<file path="src/rtl/timer_pkg.sv">
// Shared encodings, limits and a clamp helper for the countdown timer datapath.
package timer_pkg;

  localparam int TIME_W = 7;

  localparam logic [TIME_W-1:0] MAX_HORA   = 7'd23;
  localparam logic [TIME_W-1:0] MAX_MINSEC = 7'd59;

  typedef enum logic [1:0] {
    ST_IDLE  = 2'd0,
    ST_RUN   = 2'd1,
    ST_PAUSE = 2'd2,
    ST_DONE  = 2'd3
  } state_t;

  function automatic logic [TIME_W-1:0] clamp_time(input logic [TIME_W-1:0] val,
                                                   input logic [TIME_W-1:0] max_val);
    return (val > max_val) ? max_val : val;
  endfunction

endpackage

</file>
<file path="src/rtl/countdown_sequencer_tick_prescaler.sv">
// Free-running divider: one-cycle tick every TICK_COUNT enabled cycles; holds while disabled.
module tick_prescaler #(
  parameter int TICK_COUNT = 100_000_000
) (
  input  logic clock,
  input  logic reset,
  input  logic enable,
  input  logic clear,
  output logic tick
);

  localparam int CNT_W = (TICK_COUNT > 1) ? $clog2(TICK_COUNT) : 1;
  localparam logic [CNT_W-1:0] LAST = CNT_W'(TICK_COUNT - 1);

  logic [CNT_W-1:0] cnt_r;

  assign tick = enable && !clear && (cnt_r == LAST);

  // Cycle counter: clear wins, otherwise counts while enabled and wraps on the tick.
  always_ff @(posedge clock or negedge reset) begin
    if (!reset) begin
      cnt_r <= CNT_W'(0);
    end else if (clear) begin
      cnt_r <= CNT_W'(0);
    end else if (enable) begin
      if (cnt_r == LAST) begin
        cnt_r <= CNT_W'(0);
      end else begin
        cnt_r <= cnt_r + CNT_W'(1);
      end
    end else begin
      cnt_r <= cnt_r;
    end
  end

endmodule

</file>
<file path="src/rtl/countdown_sequencer.sv">
// Run/pause/done sequencer for an HH:MM:SS countdown.
// Define COUNTDOWN_ALARM_BLINK_EN to blink alarm in DONE instead of holding it steady.
module countdown_sequencer
  import timer_pkg::*;
#(
  parameter int TICK_COUNT = 100_000_000
) (
  input  logic              clock,
  input  logic              reset,
  input  logic              start,
  input  logic              load,
  input  logic [TIME_W-1:0] hora_in,
  input  logic [TIME_W-1:0] min_in,
  input  logic [TIME_W-1:0] sec_in,
  output logic [TIME_W-1:0] hora_left,
  output logic [TIME_W-1:0] min_left,
  output logic [TIME_W-1:0] sec_left,
  output logic [1:0]        state,
  output logic              running,
  output logic              done,
  output logic              alarm
);

  state_t            state_r, state_nxt_s;
  logic [TIME_W-1:0] hora_r, min_r, sec_r;
  logic [TIME_W-1:0] hora_nxt_s, min_nxt_s, sec_nxt_s;
  logic [TIME_W-1:0] dec_hora_s, dec_min_s, dec_sec_s;
  logic              dec_zero_s, nonzero_s, tick_s, pre_clear_s, pre_enable_s;

  assign nonzero_s = (hora_r != 7'd0) || (min_r != 7'd0) || (sec_r != 7'd0);

  // Prescaler runs only in RUN, so PAUSE keeps the partial second.
  assign pre_enable_s = (state_r == ST_RUN);
  assign pre_clear_s  = (state_r == ST_IDLE) || (state_r == ST_DONE) ||
                        (load && (state_r == ST_PAUSE));

  tick_prescaler #(.TICK_COUNT(TICK_COUNT)) u_sec_tick (
    .clock  (clock),
    .reset  (reset),
    .enable (pre_enable_s),
    .clear  (pre_clear_s),
    .tick   (tick_s)
  );

  // One-second borrow chain: seconds, then minutes, then hours.
  always_comb begin
    dec_hora_s = hora_r;
    dec_min_s  = min_r;
    dec_sec_s  = sec_r;
    if (sec_r != 7'd0) begin
      dec_sec_s = sec_r - 7'd1;
    end else if (min_r != 7'd0) begin
      dec_sec_s = MAX_MINSEC;
      dec_min_s = min_r - 7'd1;
    end else if (hora_r != 7'd0) begin
      dec_sec_s  = MAX_MINSEC;
      dec_min_s  = MAX_MINSEC;
      dec_hora_s = hora_r - 7'd1;
    end else begin
      dec_sec_s = sec_r;
    end
    dec_zero_s = (dec_hora_s == 7'd0) && (dec_min_s == 7'd0) && (dec_sec_s == 7'd0);
  end

  // Next-state and time update; load beats start wherever it is accepted.
  always_comb begin
    state_nxt_s = state_r;
    hora_nxt_s  = hora_r;
    min_nxt_s   = min_r;
    sec_nxt_s   = sec_r;
    case (state_r)
      ST_IDLE, ST_PAUSE, ST_DONE: begin
        if (load) begin
          state_nxt_s = ST_IDLE;
          hora_nxt_s  = clamp_time(hora_in, MAX_HORA);
          min_nxt_s   = clamp_time(min_in, MAX_MINSEC);
          sec_nxt_s   = clamp_time(sec_in, MAX_MINSEC);
        end else if (start) begin
          if (state_r == ST_DONE) begin
            state_nxt_s = ST_IDLE;
          end else if (state_r == ST_PAUSE) begin
            state_nxt_s = ST_RUN;
          end else if (nonzero_s) begin
            state_nxt_s = ST_RUN;
          end else begin
            state_nxt_s = ST_IDLE;
          end
        end else begin
          state_nxt_s = state_r;
        end
      end
      ST_RUN: begin
        if (start) begin
          state_nxt_s = ST_PAUSE;
        end else if (tick_s) begin
          hora_nxt_s  = dec_hora_s;
          min_nxt_s   = dec_min_s;
          sec_nxt_s   = dec_sec_s;
          state_nxt_s = dec_zero_s ? ST_DONE : ST_RUN;
        end else begin
          state_nxt_s = ST_RUN;
        end
      end
      default: begin
        state_nxt_s = ST_IDLE;
      end
    endcase
  end

  // State and remaining-time registers.
  always_ff @(posedge clock or negedge reset) begin
    if (!reset) begin
      state_r <= ST_IDLE;
      hora_r  <= 7'd0;
      min_r   <= 7'd0;
      sec_r   <= 7'd0;
    end else begin
      state_r <= state_nxt_s;
      hora_r  <= hora_nxt_s;
      min_r   <= min_nxt_s;
      sec_r   <= sec_nxt_s;
    end
  end

  assign hora_left = hora_r;
  assign min_left  = min_r;
  assign sec_left  = sec_r;
  assign state     = state_r;
  assign running   = (state_r == ST_RUN);
  assign done      = (state_r == ST_DONE);

`ifdef COUNTDOWN_ALARM_BLINK_EN
  logic blink_tick_s, blink_clear_s, blink_enable_s, alarm_r;

  assign blink_enable_s = (state_r == ST_DONE);
  assign blink_clear_s  = (state_r != ST_DONE);

  tick_prescaler #(.TICK_COUNT(TICK_COUNT / 2)) u_blink_tick (
    .clock  (clock),
    .reset  (reset),
    .enable (blink_enable_s),
    .clear  (blink_clear_s),
    .tick   (blink_tick_s)
  );

  // Alarm rises on DONE entry, toggles on each half-period tick, drops on exit.
  always_ff @(posedge clock or negedge reset) begin
    if (!reset) begin
      alarm_r <= 1'b0;
    end else if (state_nxt_s != ST_DONE) begin
      alarm_r <= 1'b0;
    end else if (state_r != ST_DONE) begin
      alarm_r <= 1'b1;
    end else if (blink_tick_s) begin
      alarm_r <= ~alarm_r;
    end else begin
      alarm_r <= alarm_r;
    end
  end

  assign alarm = alarm_r;
`else
  assign alarm = (state_r == ST_DONE);
`endif

endmodule

</file>
<file path="config.mk">
export PLATFORM = ihp-sg13g2
export DESIGN_NAME = countdown_sequencer
export DESIGN_NICKNAME = d
export VERILOG_FILES = /design/src/rtl/timer_pkg.sv /design/src/rtl/countdown_sequencer_tick_prescaler.sv /design/src/rtl/countdown_sequencer.sv
export SDC_FILE = /design/constraint.sdc
export NUM_CORES = 1
export LEC_CHECK = 0
export ABC_AREA = 0
export BUFFER_PORTS_ARGS = -buffer_cell sg13g2_buf_2
export CORE_ASPECT_RATIO = 1.75
export CORE_MARGIN = 20
export CORE_UTILIZATION = 55
export DETAILED_ROUTE_END_ITERATION = 7
export HOLD_SLACK_MARGIN = 0.05
export PLACE_DENSITY = 0.8
export SLEW_MARGIN = 10
export SYNTH_ARGS = -nofsm -noshare
export SYNTH_HDL_FRONTEND = slang
export SYNTH_SLANG_ARGS = --single-unit
export TNS_END_PERCENT = 30
</file>
<file path="constraint.sdc">
create_clock -name clock -period 1.7 [get_ports clock]
set_input_delay 0.34 -clock clock [delete_from_list [all_inputs] [get_ports clock]]
set_output_delay 0.34 -clock clock [all_outputs]
set_load 0.01 [all_outputs]
</file>
==> results of run 1 <==
-- kinds of logic (layout without fill, tap and decap cells) --
group | Yosys count | in the layout | share of synthesized area
multiplexers | 3 | 3 | 0.00901
XOR/XNOR | 4 | 4 | 0.00961
flip-flops | 50 | 50 | 0.405
AO/OA/AOI/OAI | 124 | 124 | 0.201
AND/OR/NAND/NOR | 195 | 195 | 0.307
buffers and inverters | 49 | 123 | 0.0679
-- worst max-delay path by stage --
stage / to / slack, ns / start / depth (start not counted)
global route: running / -0.02 / state[1] / 5
floorplan: state[1] / 0.26 / sec_left[3] / 8
finish: running / 0.11 / state[1] / 5
CTS: running / 0.04 / state[0] / 5
global placement: hora_left[2] / 0.20 / u_sec_tick.cnt_r[11] / 7
detailed placement: hora_left[2] / 0.15 / u_sec_tick.cnt_r[0] / 7
-- routing by layer --
| layer | part of all wire | track usage | vias to the layer above |
|---|---|---|---|
| Metal1 | - | - | 1699 |
| Metal4 | 0.093 | 0.00295 | 0 |
| Metal3 | 0.34 | 0.106 | 203 |
| Metal5 | 0 | 0 | - |
| Metal2 | 0.57 | 0.283 | 1602 |
-- critical path: cells and delay by family, from the launching register on --
family	cells	cell delay, ns
simple gates	1	0.20
flops	1	0.25
buf+inv	4	0.59
-- synth_stat cells (all sizes together) (12+ instances only) --
cell type / n
a21o: 18
a21oi: 29
and2: 17
buf: 33
dfrbpq: 50
inv: 16
nand2: 29
nand2b: 12
nand3: 13
nand4: 15
nor2: 34
nor3: 24
nor4: 17
o21ai: 67
-- per-stage QoR --
step | total power, mW | instance area (um2) | instances
detailed placement | 2.35 | 6500 | 484
global placement | 2.34 | 6500 | 484
CTS | 2.81 | 6670 | 499
floorplan | 2.14 | 6040 | 425
global route | 2.93 | 6680 | 499
finish | 2.81 | 6680 | 499
-- state kept, by name, indices dropped and copies added, names as in the netlist --
register and flops:
u_sec_tick.cnt_r 27, hora_left 7, min_left 7, sec_left 7
state 2
-- report_power, final --
group          switching, mW  internal [mW]  total (mW)
clock network          0.270          0.206       0.476
logic                  0.319          0.225       0.544
registers             0.0972           1.69        1.79
-- layout make-up --
| cell class | count | area share |
|---|---|---|
| inverters | 16 | 0.0130 |
| flip-flops and latches | 50 | 0.367 |
| repair buffers | 92 | 0.117 |
| clock buffers | 9 | 0.0196 |
| multi-input cells | 326 | 0.479 |
| clock inverters | 6 | 0.00489 |
==> run metrics, run 1 <==
Peak VDD IR 0.00523 V; critical path required time 1.36 ns; crit path max fanout 8; worst reg2reg path endpoint min_left[3]; Post-Route WL 13900 um; routed length on Metal3 4720 um; Setup Buffers After CTS 0; Util after Layout 0.641; pins over their fanout limit 0; Most used DFF post-synth dfrbpq_1; num ports 51; Tapcell Cnt 0; Setup TNS 0 ns; register area 2450 um2; GP Congestion 0.536; synth top area cells dfrbpq_1, o21ai_1, a21oi_1; PD cells 421 nW/um2; share of layout cells above drive strength 1 0.154; Max Slew Vio Count 0; DP Wirelength 11100 um; most frequent cells in the layout o21ai_1, buf_2, dfrbpq_1; Die ar. 21300 um2; Seq/Total Area, Yosys 0.405; Tmin final 1.59 ns; crit-path max cell delay 0.25 ns; P&R area growth vs syn 10.5%; Max-Cap Viols 0; Leakage 258 nW; hold path startpoint u_sec_tick.cnt_r[5]; Worst Path Arrival 1.25 ns; Critical R2R Launch sec_left[4]; worst skew pair latency 0.23 ns; Final Setup Violations 0; Syn Inst Count 425; Worst Hold End u_sec_tick.cnt_r[5]; GRT Total Usage 0.0920; Cell Rows 35; Reg clk slew, reported paths 0.05 ns; largest net degree at the start of global routing 9; Die Span Y 179 um; Critical-path top delay cell dfrbpq_1; Synth Warn # 1; leading cell type in the layout, fill and taps excluded o21ai_1; Mapped Nets 450; drt via density 7.02; global route overflow 0; area leader, netlist dfrbpq_1; Worst Reg-to-Reg Cells 7; global-route wire length before repair 21900 um; Vias 3504; r2r setup slk 0.14 ns; vias in the first global route 3270; # H-tree levels 3; WL Metal4 1290 um; Inserted Clock Buffers 9; Pre-Repair DR Iteration Count 5; status completed; CTS root buffer buf_4; Mean Syn Cell Area 14.2 um2; hold depth 1; port bufs 50; Place WS 0.151 ns; hold slack 0.319 ns; antenna violations before repair 0; CP most frequent cell buf_2; area share of the largest cell type after synthesis 0.405; Final ANT Viol Nets 0; total core area 10400 um2; type of the worst setup path register to primary output; Worst setup EP type primary output; Metal2 Routed Length 7870 um; Worst Skew 0.00478 ns; Hold WC Path Type register to register; CTS Buffer Depth 2; DR iter-0 viols 249; min setup slack post-route 0.107 ns; Rel. slew slack 0.855; worst-margin pin slew 0.362 ns; CTS tree built; CP Launch Type register; Cell Area, Synth 6040 um2; Final Hold Fails 0; critical path cell sequence nand2b_2 -> inv_1 -> buf_2 -> buf_1 -> buf_2; total clock sinks 50; Post-CTS Hold Fix Bufs 0; Final Cycle Share 0.937; footprint of the multi-input gates 3200 um2; Seq cells post-synth 50; Starting Density 0.580; post-CTS sizing 0; die width 119 um; post-synthesis cell type count 35; Nets 520; Post-route DRC 0; fmax 0.628 GHz; fillers 566; number of diodes 0; post-DR wirelength/cell 27.8 um
Power figures use the tool's default switching activity.
==> run 2: changes to the inputs <==
Settings changed: REMOVE_ABC_BUFFERS set to 1.
Clock period 1.7 ns to 1.6 ns, I/O delays scaled along.
==> run 2 against run 1 <==
Flip-flop and latch count did not move. Routed wire length is 3.0% higher. Power up 7.3%. Combinational power rose by 15%. Count of clock-buffer cells in the layout is the same. Via count increased by 4.1%. Critical path depth is 3 higher. Final cell count is 3.4% higher. Utilization is 1.3 points higher. Global-route usage up 0.18 points. Cell area rose by 2.1%. Highest routed layer is now Metal5.
==> run metrics, run 2 (synthesis results as in run 1) <==
Util after Layout 0.654; Inserted Clock Buffers 9; drt via density 7.07; max FFs per register 27; Leakage 252 nW; total core area 10400 um2; GRT Total Usage 0.0938; Nets 537; num ports 51; r2r setup slk 0.08 ns; Worst Reg-to-Reg Cells 8; Reg with most FFs u_sec_tick.cnt_r; worst-margin pin slew 0.373 ns; number of diodes 0; critical path required time 1.72 ns; Tapcell Cnt 0; # H-tree levels 3; Die ar. 21300 um2; Clk pwr share 0.169; Internal Power 2.27 mW; Cell Rows 35; RSZ-0062 raised after global routing yes; fillers 565; post-DR wirelength/cell 27.7 um; Critical R2R Launch u_sec_tick.cnt_r[20]; Post-route DRC 0; Max Slew Vio Count 0; share of layout cells above drive strength 1 0.149; P&R area growth vs syn 12.8%; placed instance count 496; pins over their fanout limit 0; Vias 3649; Final Cycle Share 0.950; DR iter-0 viols 349; Pre-Repair DR Iteration Count 4; WL Metal4 1500 um; largest net degree at the start of global routing 9; CP Launch Type register; Setup crit start u_sec_tick.cnt_r[20]; Worst Skew 0.00915 ns; port bufs 50; Starting Density 0.580; Final ANT Viol Nets 0; Worst setup EP type register; Place WS 0.0924 ns; crit path max fanout 8; Peak VDD IR 0.00445 V; CP endpoint min_left[1]; worst skew pair latency 0.24 ns; die width 119 um; Seq pwr share 0.624; CTS tree built; Gate power share 0.207; Total Power 3.02 mW; Final Hold Fails 0; min setup slack post-route 0.0806 ns; Hold WC Path Type primary input to async pin; Tmin final 1.52 ns; Rel. slew slack 0.851; global-route wire length before repair 21800 um; total clock sinks 50; final std cells w/o fill 516; Max-Cap Viols 0; antenna violations before repair 0; GP Congestion 0.534; PD cells 443 nW/um2; Final Setup Violations 0; Worst Path Arrival 1.64 ns; global route overflow 0; status completed; leading cell type in the layout, fill and taps excluded o21ai_1; most frequent cells in the layout o21ai_1, buf_2, buf_1; routed length on Metal3 4950 um; fmax 0.658 GHz; Metal2 Routed Length 7840 um; worst reg2reg path endpoint min_left[1]; DP Wirelength 11400 um; CTS root buffer buf_4; Post-Route WL 14300 um; type of the worst setup path register to register; vias in the first global route 3236; Switching Share 0.247; NetSw 746 uW; Die Span Y 179 um; Reg clk slew, reported paths 0.05 ns; CTS Buffer Depth 2
[run 2: critical path, cell delays in order, from the launching register on]
cell and delay (ns):
dfrbpq_1 0.25, and2_1 0.14, and4_1 0.25, and4_1 0.19, a21oi_1 0.11, buf_2 0.14, buf_4 0.11, nor3_1 0.12
a21o_1 0.09
[run 2: cell type report]
cell class / count / area, um2 / share of cell area
Sequential cell: 50 / 2450 / 0.359
Timing Repair Buffer: 109 / 927 / 0.136
Inverter: 16 / 87.1 / 0.0128
Clock buffer: 9 / 131 / 0.0192
Multi-Input combinational cell: 326 / 3190 / 0.468
Clock inverter: 6 / 32.7 / 0.00479
[run 2: how the worst min path moves through the flow]
stage                          endpoint  depth (start not counted)  slack (ns)
floorplan           u_sec_tick.cnt_r[5]                          1        0.28
global placement            min_left[6]                          1        0.30
detailed placement  u_sec_tick.cnt_r[5]                          1        0.31
CTS                         min_left[0]                          1        0.30
global route                min_left[0]                          1        0.28
finish                      min_left[0]                          1        0.31
[run 2: metal layers]
layer   share of wire  vias up  GRT usage
Metal1              -     1738          -
Metal2           0.55     1692      0.282
Metal3           0.35      217      0.108
Metal4           0.11        2     0.0102
Metal5       0.000070        -          0
[run 2: stage by stage]
step                hold WS [ns]  instance area (um2)  setup TNS [ns]
finish                     0.308                 6810               0
global route               0.281                 6810         -0.0157
CTS                        0.296                 6770               0
detailed placement         0.307                 6600               0
global placement           0.303                 6600               0
floorplan                  0.283                 5720           -9.78
[run 2: power by group through the flow]
stage	Sequential, mW	Combinational, mW	Clock [mW]
after floorplan	1.93	0.292	0
after global placement	1.90	0.607	0
after detailed placement	1.90	0.618	0
after CTS	1.88	0.620	0.524
after global routing	1.89	0.682	0.569
final	1.88	0.625	0.509
[run 2: repair_timing]
action | 4_1_cts | 5_1_grt
hold buffers | 0 | 0
setup buffers | 0 | 5
setup endpoints to repair | 0 | 12
endpoints found under the hold margin | 0 | 0
gates resized for setup | 0 | 1
==> run 3: changes to the inputs <==
Settings changed: PLACE_DENSITY 0.8 to 0.83.
==> run 3 against run 2 <==
Clock skew down 0.0027 ns. Combinational power fell by 2%. Utilization did not move. Largest cell class unchanged.
==> run metrics, run 3 (synthesis results as in run 1) <==
Final Hold Fails 0; Setup TNS 0 ns; Post-CTS Hold Fix Bufs 0; drt via density 7.18; pins over their fanout limit 0; Max Slew Vio Count 0; Tmin final 1.50 ns; Vias 3692; Worst Skew 0.00646 ns; Leakage 253 nW; Die Span Y 179 um; Pre-Repair DR Iteration Count 4; total clock sinks 50; global route overflow 0; Final Cycle Share 0.939; P&R area growth vs syn 12.8%; die width 119 um; Peak VDD IR 0.00741 V; GP Congestion 0.535; Inserted Clock Buffers 9; vias in the first global route 3341; type of the worst setup path register to primary output; max FFs per register 27; Die ar. 21300 um2; number of diodes 0; CTS root buffer buf_4; CTS tree built; status completed; Util after Layout 0.654; largest net degree at the start of global routing 9; post-DR wirelength/cell 27.2 um; DP Wirelength 11500 um; Reg with most FFs u_sec_tick.cnt_r; Cell Rows 35; total core area 10400 um2; Post-route DRC 0; global-route wire length before repair 22000 um; crit path max fanout 8; r2r setup slk 0.11 ns; Final ANT Viol Nets 0; Worst Path Arrival 1.18 ns; fmax 0.666 GHz; num ports 51; Rel. slew slack 0.859; Nets 535; leading cell type in the layout, fill and taps excluded o21ai_1; worst skew pair latency 0.24 ns; Tapcell Cnt 0; Worst setup EP type primary output; CP Launch Type register; Hold WC Path Type primary input to register; GRT Total Usage 0.0939; DR iter-0 viols 345; port bufs 50; # H-tree levels 3; CTS Buffer Depth 2; critical path required time 1.28 ns; antenna violations before repair 0; worst-margin pin slew 0.354 ns; Starting Density 0.580; Reg clk slew, reported paths 0.05 ns; share of layout cells above drive strength 1 0.163; RSZ-0062 raised after global routing no; Max-Cap Viols 0; PD cells 442 nW/um2; most frequent cells in the layout o21ai_1, buf_2, dfrbpq_1; Post-Route WL 14000 um; Final Setup Violations 0
==> run 3: cell count changes in the layout (fill, tap and decap cells not counted), sizes merged <==
cell,before,now
buf,118,116
==> run 3: metal layers <==
layer | global-route usage | wire length, um | vias to the layer above
Metal1 | - | - | 1740
Metal2 | 0.274 | 7090 | 1658
Metal3 | 0.112 | 4940 | 289
Metal4 | 0.0143 | 1950 | 5
Metal5 | 0 | 27 | -
==> run 3: final timing paths <==
path	startpoint	endpoint	cells past startpoint
max in group asynchronous	reset	u_sec_tick.cnt_r[23]	3
min reg2reg	u_sec_tick.cnt_r[19]	u_sec_tick.cnt_r[19]	1
max reg2reg	sec_left[1]	min_left[5]	6
min in group asynchronous	reset	sec_left[3]	1
min	hora_in[3]	hora_left[3]	3
max	state[1]	running	5
==> run 3: power by group <==
group	switching (mW)	internal, mW	total (mW)
sequential	0.0970	1.80	1.90
clock	0.285	0.219	0.504
combinational	0.358	0.253	0.611
==> run 3: worst max-delay path: stages (launching register included) <==
cell and delay, ns:
dfrbpq_1 0.23, nand2b_2 0.18, inv_2 0.13, buf_2 0.17, buf_2 0.13, buf_2 0.10
==> run 3: timing repair <==
item / 4_1_cts / 5_1_grt
cloned: 0 / 0
setup buffers: 0 / 0
setup endpoints to repair: 1 / 7
resized for setup: 1 / 7
endpoints found under the hold margin: 0 / 0
==> run 3: through the flow <==
stage | hold slack (ns) | power [mW] | setup WS (ns) | area, um2 | cells
detailed placement | 0.308 | 2.52 | 0.0331 | 6620 | 499
global placement | 0.304 | 2.50 | 0.0485 | 6620 | 499
floorplan | 0.283 | 2.22 | -0.423 | 5720 | 392
global route | 0.301 | 3.14 | 0.00302 | 6810 | 514
CTS | 0.300 | 3.01 | 0.00729 | 6780 | 514
finish | 0.316 | 3.01 | 0.0977 | 6810 | 514
==> run 3: cell type report <==
type / instances / area, um2
clock buffer: 9 / 131
inverter: 16 / 88.9
clock inverter: 6 / 32.7
sequential: 50 / 2450
fill: 567 / 3600
timing repair buffer: 107 / 902
multi-input combinational: 326 / 3210
